## config.mk

```make
export PLATFORM = ihp-sg13g2
export DESIGN_NAME = imem_loader
export DESIGN_NICKNAME = d
export VERILOG_FILES = /design/src/rtl/imem_loader_pkg.sv /design/src/rtl/imem_byte_packer.sv /design/src/rtl/imem_loader.sv
export SDC_FILE = /design/constraint.sdc
export NUM_CORES = 1
export LEC_CHECK = 0
export BUFFER_PORTS_ARGS = -buffer_cell sg13g2_buf_4
export CORE_ASPECT_RATIO = 1.5
export CORE_UTILIZATION = 57
export DETAILED_ROUTE_END_ITERATION = 10
export GPL_ROUTABILITY_DRIVEN = 0
export HOLD_SLACK_MARGIN = 0.12
export PLACE_DENSITY = 0.8
export SLEW_MARGIN = 20
export SYNTH_ARGS = -nofsm -noshare
export SYNTH_HDL_FRONTEND = slang
export SYNTH_SLANG_ARGS = --single-unit
```

## constraint.sdc

```tcl
create_clock -name i_clk -period 4.5 [get_ports i_clk]
set_input_delay 0.675 -clock i_clk [delete_from_list [all_inputs] [get_ports i_clk]]
set_output_delay 0.675 -clock i_clk [all_outputs]
set_load 0.02 [all_outputs]
```

## src/rtl/imem_loader_pkg.sv

```systemverilog
// Shared types and constants for the instruction-memory loader.
// The CSUM state exists only when IMEM_LOADER_CHECKSUM_EN is defined.
package imem_loader_pkg;

`ifdef IMEM_LOADER_CHECKSUM_EN
  typedef enum logic [2:0] {
    S_IDLE = 3'd0,
    S_LEN  = 3'd1,
    S_DATA = 3'd2,
    S_CSUM = 3'd3,
    S_FIN  = 3'd4
  } state_t;
`else
  typedef enum logic [2:0] {
    S_IDLE = 3'd0,
    S_LEN  = 3'd1,
    S_DATA = 3'd2,
    S_FIN  = 3'd4
  } state_t;
`endif

  localparam int LEN_BYTES      = 2;
  localparam int BYTES_PER_WORD = 4;

  typedef logic [15:0] count_t;

  // Word count arrives low byte first.
  function automatic count_t le_count(input logic [7:0] lo, input logic [7:0] hi);
    return {hi, lo};
  endfunction

  function automatic logic [7:0] xor_fold(input logic [7:0] acc, input logic [7:0] data);
    return acc ^ data;
  endfunction

endpackage

```

## src/rtl/imem_byte_packer.sv

```systemverilog
// Little-endian 4-byte word assembler; word_valid fires combinationally with
// the 4th accepted byte so the parent can register the write strobe.
module imem_byte_packer
  import imem_loader_pkg::*;
(
  input  logic        clk,
  input  logic        rst,
  input  logic        clear,
  input  logic        take,
  input  logic [7:0]  data,
  output logic        word_valid,
  output logic [31:0] word
);

  localparam logic [1:0] LAST_LANE = 2'(BYTES_PER_WORD - 1);

  logic [1:0]  lane_r;
  logic [23:0] shift_r;

  // Completion decode: the 4th byte is taken straight from the bus.
  always_comb begin
    word_valid = take && (lane_r == LAST_LANE);
    word       = {data, shift_r};
  end

  // Lane counter and storage for the first three bytes of a word.
  always_ff @(posedge clk or posedge rst) begin
    if (rst) begin
      lane_r  <= 2'd0;
      shift_r <= 24'd0;
    end else if (clear) begin
      lane_r  <= 2'd0;
      shift_r <= 24'd0;
    end else if (take) begin
      lane_r <= lane_r + 2'd1;
      case (lane_r)
        2'd0:    shift_r[7:0]   <= data;
        2'd1:    shift_r[15:8]  <= data;
        2'd2:    shift_r[23:16] <= data;
        default: shift_r        <= shift_r;
      endcase
    end
  end

endmodule

```

## src/rtl/imem_loader.sv

```systemverilog
// Boot loader: receives a length-prefixed byte stream and writes it into
// instruction memory. Trailing XOR checksum enabled by IMEM_LOADER_CHECKSUM_EN.
module imem_loader
  import imem_loader_pkg::*;
#(
  parameter  int SIZE = 1024,
  localparam int AW   = $clog2(SIZE)
) (
  input  logic          i_clk,
  input  logic          in_rst,
  input  logic          i_start,
  input  logic          i_byte_valid,
  input  logic [7:0]    i_byte,
  output logic          o_byte_ready,
  output logic          o_we,
  output logic [AW-1:0] o_waddr,
  output logic [31:0]   o_wdata,
  output logic          o_busy,
  output logic          o_done,
  output logic          o_err
);

  localparam logic [16:0] SIZE_W    = 17'(SIZE);
  localparam logic        LEN_LAST  = 1'(LEN_BYTES - 1);

  state_t      state_r;
  logic [7:0]  n_lo_r;
  logic        len_cnt_r;
  count_t      n_r;
  count_t      wcnt_r;
`ifdef IMEM_LOADER_CHECKSUM_EN
  logic [7:0]  csum_r;
`endif

  logic        take_s;
  logic        pack_take_s;
  logic        start_s;
  logic        word_valid_s;
  logic        last_word_s;
  logic [31:0] word_s;
  count_t      len_s;

  // Handshake and decode terms shared by the FSM and the packer.
  always_comb begin
    take_s      = i_byte_valid && o_byte_ready;
    pack_take_s = take_s && (state_r == S_DATA);
    start_s     = i_start && (state_r == S_IDLE);
    len_s       = le_count(n_lo_r, i_byte);
    last_word_s = ((wcnt_r + 16'd1) == n_r);
  end

  imem_byte_packer u_packer (
    .clk        (i_clk),
    .rst        (in_rst),
    .clear      (start_s),
    .take       (pack_take_s),
    .data       (i_byte),
    .word_valid (word_valid_s),
    .word       (word_s)
  );

  // Loader FSM with all outputs registered alongside the state.
  always_ff @(posedge i_clk or posedge in_rst) begin
    if (in_rst) begin
      state_r      <= S_IDLE;
      o_we         <= 1'b0;
      o_busy       <= 1'b0;
      o_done       <= 1'b0;
      o_err        <= 1'b0;
      o_byte_ready <= 1'b0;
      o_waddr      <= '0;
      o_wdata      <= 32'd0;
      n_lo_r       <= 8'd0;
      len_cnt_r    <= 1'b0;
      n_r          <= 16'd0;
      wcnt_r       <= 16'd0;
`ifdef IMEM_LOADER_CHECKSUM_EN
      csum_r       <= 8'd0;
`endif
    end else begin
      o_we   <= 1'b0;
      o_done <= 1'b0;
      case (state_r)
        S_IDLE: begin
          if (start_s) begin
            state_r      <= S_LEN;
            o_busy       <= 1'b1;
            o_byte_ready <= 1'b1;
            o_err        <= 1'b0;
            len_cnt_r    <= 1'b0;
            n_r          <= 16'd0;
            wcnt_r       <= 16'd0;
`ifdef IMEM_LOADER_CHECKSUM_EN
            csum_r       <= 8'd0;
`endif
          end
        end
        S_LEN: begin
          if (take_s) begin
            if (len_cnt_r != LEN_LAST) begin
              n_lo_r    <= i_byte;
              len_cnt_r <= 1'b1;
            end else begin
              n_r <= len_s;
              if ({1'b0, len_s} > SIZE_W) begin
                // Oversize image: refuse it entirely rather than truncate.
                o_err        <= 1'b1;
                state_r      <= S_FIN;
                o_byte_ready <= 1'b0;
                o_done       <= 1'b1;
              end else if (len_s == 16'd0) begin
`ifdef IMEM_LOADER_CHECKSUM_EN
                state_r      <= S_CSUM;
`else
                state_r      <= S_FIN;
                o_byte_ready <= 1'b0;
                o_done       <= 1'b1;
`endif
              end else begin
                state_r <= S_DATA;
              end
            end
          end
        end
        S_DATA: begin
`ifdef IMEM_LOADER_CHECKSUM_EN
          if (take_s) begin
            csum_r <= xor_fold(csum_r, i_byte);
          end
`endif
          if (word_valid_s) begin
            o_we    <= 1'b1;
            o_waddr <= wcnt_r[AW-1:0];
            o_wdata <= word_s;
            wcnt_r  <= wcnt_r + 16'd1;
            if (last_word_s) begin
`ifdef IMEM_LOADER_CHECKSUM_EN
              state_r      <= S_CSUM;
`else
              state_r      <= S_FIN;
              o_byte_ready <= 1'b0;
              o_done       <= 1'b1;
`endif
            end
          end
        end
`ifdef IMEM_LOADER_CHECKSUM_EN
        S_CSUM: begin
          if (take_s) begin
            if (i_byte != csum_r) begin
              o_err <= 1'b1;
            end
            state_r      <= S_FIN;
            o_byte_ready <= 1'b0;
            o_done       <= 1'b1;
          end
        end
`endif
        S_FIN: begin
          state_r <= S_IDLE;
          o_busy  <= 1'b0;
        end
        default: begin
          state_r      <= S_IDLE;
          o_busy       <= 1'b0;
          o_byte_ready <= 1'b0;
        end
      endcase
    end
  end

endmodule

```

== Word level (Yosys, flattened, before mapping) ==
Cells that the tools add are included.

* Register bits: 117
* Bits of input ports: 12
* Output and inout port bits: 47
* Word-level logic and storage cells: 108

* $add $sub $neg: 2
* Bitwise operators: 3
* Multiplexer cells: 46
* Reductions and logical operators: 26
* Order comparisons: 1
* Equal/unequal tests: 14

{| class="wikitable"
|+ Operators by type and width
! operator !! number
|-
| two-way mux 16 bit || 4
|-
| case mux 16 bit (2 select lines) || 2
|-
| two-way mux 24 bit || 2
|-
| two-way mux 8 bit || 3
|-
| two-way mux 3 bit || 7
|-
| two-way mux 1 bit || 20
|-
| adder 16 x 1 -> 16 bit (second input constant) || 1
|-
| equality test 16 bit || 1
|-
| > comparator 16 x 11 -> 1 bit (second input constant) || 1
|-
| zero test 16 bit || 1
|-
| nonzero test 2 bit || 6
|-
| inequality test 2 bit (second input constant) || 5
|-
| AND reduction 2 bit || 5
|-
| AND reduction 5 bit || 2
|-
| case mux 3 bit (3 select lines) || 1
|-
| AND reduction 3 bit || 3
|-
| case mux 1 bit (2 select lines) || 4
|-
| AND reduction 7 bit || 1
|-
| equality test 2 bit (second input constant) || 2
|-
| logical AND 1 bit || 4
|-
| two-way mux 2 bit || 2
|-
| case mux 1 bit (4 select lines) || 1
|-
| AND reduction 4 bit || 1
|-
| equality test 3 x 1 -> 1 bit (second input constant) || 1
|-
| other kinds (10) || 12
|}

== Depth between registers and ports, before layout ==
* Depth in word-level cells: 6
* Mapped depth: 11
* Gate-level depth less buffers: 7

== Hierarchy ==
A second synthesis with hierarchy kept.

* Cell total of the unflattened synthesis: 525
* Area total of the unflattened synthesis: 10222.2 um^2

{| class="wikitable"
|+ By module, submodules not included
! module !! times used !! sequential area each (um^2) !! area each (um^2) !! cells each
|-
| imem_loader || 1 || 4458.0 || 7979.6 || 417
|-
| imem_byte_packer || 1 || 1273.7 || 2242.6 || 108
|}

== Least setup slack after synthesis ==
Ideal clock, no wire load.

* Path kind: input -> register
* Start: in i_byte_valid
* End: reg o_done
* Data arrival time: 1.697 ns
* Required time: 4.382 ns
* Path slack: 2.686 ns
* Library setup time: 0.118 ns
* Stages: 8
* Path buffers: 2
* Cell sequence: nand4_1 buf_1 or3_1 buf_8 or4_1 or4_1 nor4_2 a21o_1

* Cells in the longest elaborated chain, start to end: 5
* Elaborated cells between the ends (all ways): 6
* Classes of those cells: 3 x mux; 3 x reduce/logical

{| class="wikitable"
|+ RTL lines
! item !! line !! text
|-
| start, declared || imem_loader.sv:12 || <nowiki>input logic i_byte_valid,</nowiki>
|-
| logical AND 1 bit * || imem_loader.sv:45 || <nowiki>take_s = i_byte_valid && o_byte_ready;</nowiki>
|-
| logical AND 1 bit || imem_loader.sv:46 || <nowiki>pack_take_s = take_s && (state_r == S_DATA);</nowiki>
|-
| logical AND 1 bit || imem_byte_packer.sv:22 || <nowiki>word_valid = take && (lane_r == LAST_LANE);</nowiki>
|-
| two-way mux 1 bit || imem_loader.sv:131 || <nowiki>if (word_valid_s) begin</nowiki>
|-
| case mux 1 bit (2 select lines) * || imem_loader.sv:83 || <nowiki>case (state_r)</nowiki>
|-
| end signal, assigned || imem_loader.sv:68 || <nowiki>o_done <= 1'b0;</nowiki>
|-
| end signal, assigned || imem_loader.sv:82 || <nowiki>o_done <= 1'b0;</nowiki>
|-
| end signal, assigned || imem_loader.sv:142 || <nowiki>o_done <= 1'b1;</nowiki>
|-
| end, declared || imem_loader.sv:19 || <nowiki>output logic o_done,</nowiki>
|}

Every way passes the cells marked *; elsewhere a longest branch is shown, timed or not.
A chain may end at the register's enable or synchronous reset.

== Worst setup path in the final report ==
* Start: in i_byte_valid
* End: reg wcnt_r[1]

* Cells in the longest elaborated chain, start to end: 5

{| class="wikitable"
|+ RTL lines
! item !! line !! text
|-
| logical AND 1 bit || imem_loader.sv:45 ||
|-
| logical AND 1 bit || imem_loader.sv:46 ||
|-
| logical AND 1 bit || imem_byte_packer.sv:22 ||
|-
| inequality test 2 x 1 -> 1 bit (no source line) || - ||
|-
| AND reduction 3 bit (no source line) || - ||
|-
| end signal, assigned || imem_loader.sv:135 || <nowiki>wcnt_r <= wcnt_r + 16'd1;</nowiki>
|-
| end, declared || imem_loader.sv:30 || <nowiki>count_t wcnt_r;</nowiki>
|}

No other way between the ends.

==> run_results.csv <==
group,metric,value,unit
setup_path,cp_slowest_stage_delay,0.31,ns
clock_network,cts.sinks,117,
setup_path,crit_top_cell,"buf_1",
timing,slew_viol_final,0,
yosys,syn_inst,505,
run_status,violations,"fanout limit",
yosys,synth_area_leaders,"dfrbpq_1 58%, mux2_1 9.4%, nand2_1 4.4%",
yosys,syn-num-nets,517,
timing,drv_fanout,1,
timing,finClkSkew,0.0137,ns
setup_path,cp_cell_sequence,"buf_4 -> nand4_1 -> or3_1 -> buf_1 -> buf_1 -> buf_1 -> nor2_1 -> o21ai_1 -> o21ai_1",
yosys,synth_seq_area_share,0.582,
clock_network,cts_tree,"built",
die,rows,42,
setup_path,crit_path_start_kind,"primary input",
layout,area_delta_synth_final,23.4,%
power_and_ir_drop,seqPwrFrac,0.482,
timing,setup_viol,0,
grt,grt_pass1_vias,4306,
clock_network,cts_resized,0,
grt,track_usage,0.0956,
setup_path,critPathMaxFanout,8,
clock_network,clkTransAtPathRegs,0.02,ns
setup_path,crit_arrival,2.19,ns
drt,num_vias,4234,
drt,wl_per_cell,29.7,µm
timing,max_freq,510,MHz
place,pre_cts_ws,2.25,ns
power_and_ir_drop,p_int,3.24,mW
power_and_ir_drop,ir_worst_vdd,6.50,mV
drt,ant_nets,0,
clock_network,hold_buffers,0,
yosys,synth_top_area_frac,0.582,
grt,grt_pass1_wl,30000,µm
drt,wirelength,18700,µm
yosys,yosys_most_used_dff,"dfrbpq_1",
grt,overflow,0,
grt,antenna_found_initial,0,
clock_network,post-cts-setup-buffers,0,
setup_path,crit_slowest_cell,"or3_1",
place,io_buffers,58,
yosys,synth_area_leader_cell,"dfrbpq_1",
timing,finalSetupTns,0,ns
die,die_area,27900,µm²
die,tap_cells,0,
clock_network,cts_htree_levels,5,
timing,holdWs,0.280,ns
power_and_ir_drop,switchingPower,0.883,mW
clock_network,root_buffer,"buf_8",
setup_path,critPathKind,"primary input to register",
clock_network,worstSkewPairLatency,0.37,ns
drt,drt_iter0_drc,272,
timing,hold_violations,0,
clock_network,clockBufferDepth,3,
place,dp.cells,572,
power_and_ir_drop,leakage,414,nW
run_status,outcome,"complete, but fails checks",
setup_path,r2r_slack,2.55,ns
power_and_ir_drop,pwr-share-clk,0.357,
die,pin_count,59,
power_and_ir_drop,combPwrFrac,0.160,
min_path,min_path_type,"register to register",
power_and_ir_drop,powerDensity,339,nW/µm²
timing,layout_setup_ws,2.54,ns
layout,nNetsFinal,635,
yosys,synth_seq_cells,117,
yosys,synth_area,9850,µm²
layout,drive_gt1_frac,0.179,
timing,slew_headroom,0.728,
setup_path,cp-end-kind,"register",
die,die_h,196,µm
die,design.core.area,17000,µm²
timing,tightestPinTransition,0.682,ns
run,maxCapViolCount,0,
clock_network,cts_inserted_buffers,49,
yosys,synth_cell_types,32,
layout,diodes,0,
die,initial_core_util,0.580,
drt,drcViolationCount,0,
place,dp_hpwl,12700,µm
layout,post_layout_nonfiller_instances,632,
die,fp.dieW,142,µm
setup_path,cp.required,4.73,ns
drt,first_pass_iters,5,
timing,fin_crit_sh,0.436,
power_and_ir_drop,switching_share,0.214,
yosys,synth_warnings,1,
timing,rsz0062_at_grt,"no",
timing,period_minus_slack,1.96,ns
yosys,avgSynthCellArea,19.5,µm²
grt,grt_max_degree,17,
drt,routed_via_density,6.70,
yosys,yosysMostFrequentCell,"dfrbpq_1",
yosys,synthTopCellsByCount,"117 x dfrbpq_1, 60 x nand2_1, 51 x mux2_1",
state kept, by name, indices dropped and copies added, names as in the netlist, 2 cells and up:
signal and cells:
o_wdata 32, u_packer.shift_r 24, n_r 16, wcnt_r 16, o_waddr 10, n_lo_r 8
state_r 3, u_packer.lane_r 2
critical path, delay by kind of cell:
kind	cells	cell delay (ns)
buf+inv	4	0.64
compound gates	2	0.14
simple gates	3	0.73
routing by layer:
metal / wire length (µm) / global-route usage / share of wire
Metal3: 7190 / 0.127 / 0.38
Metal4: 1060 / 0.00160 / 0.056
Metal2: 10500 / 0.268 / 0.56
Metal5: 7 / 0 / 0.00037
final cells by class:
cell class	count	area (µm²)
Timing Repair Buffer	104	1180
Clock buffer	49	1500
Sequential cell	117	5730
Multi-Input combinational cell	325	3550
Clock inverter	11	59.9
Fill cell	691	4830
Inverter	26	142
path summary, 6_finish.rpt:
kind	startpoint	to	cells after the start
setup / recovery	i_byte_valid	wcnt_r[1]$_DFFE_PP0P_	9
hold / removal	u_packer.shift_r[7]$_DFFE_PP0P_	u_packer.shift_r[7]$_DFFE_PP0P_	2
setup reg to reg	state_r[2]$_DFFE_PP0P_	wcnt_r[1]$_DFFE_PP0P_	9
hold reg to reg	u_packer.shift_r[7]$_DFFE_PP0P_	u_packer.shift_r[7]$_DFFE_PP0P_	2
max in group asynchronous	in_rst	wcnt_r[1]$_DFFE_PP0P_	6
min in group asynchronous	in_rst	o_busy$_DFFE_PP0P_	2
per-stage QoR:
stage	utilization	instance area (µm²)	total power [mW]
after floorplan	-	9850	2.34
after global placement	0.624	10600	2.62
after detailed placement	0.624	10600	2.65
after CTS	0.716	12200	4.14
after global routing	0.716	12200	4.28
final	0.716	12200	4.12
cells by family after synthesis:
kind of cell           share of synthesized area
AND/OR/NAND/NOR                            0.132
flip-flops                                 0.582
AO/OA/AOI/OAI                              0.101
buffers and inverters                     0.0582
multiplexers                               0.100
XOR/XNOR                                  0.0265
layout by cell type (no fill, tap or decap), types with 2 or more instances in the layout:
cell type and count:
xor2_1 5, nand3b_1 4, mux2_1 51, nand4_1 4, a22oi_1 18, nand3_1 10, nor3_1 5, mux2_2 3
nand2_1 60, buf_1 46, nor4_1 5, and4_1 4, buf_16 16, inv_1 37, or4_1 2, and4_2 2
a21oi_1 26, nor2b_1 6, o21ai_1 48, nor2_1 30, or2_1 3, xnor2_1 13, buf_4 58, dfrbpq_1 117
buf_8 33, nand2b_1 5, and2_1 8, a21o_1 9
power by group through the flow:
| stage | Sequential, mW | Combinational, mW | Clock (mW) |
|---|---|---|---|
| after floorplan | 2.04 | 0.300 | 0 |
| after global placement | 1.99 | 0.631 | 0 |
| after detailed placement | 2.00 | 0.651 | 0 |
| after CTS | 1.99 | 0.667 | 1.48 |
| after global routing | 2.02 | 0.721 | 1.54 |
| final | 1.99 | 0.660 | 1.47 |
(Power assumes the default switching activity.)
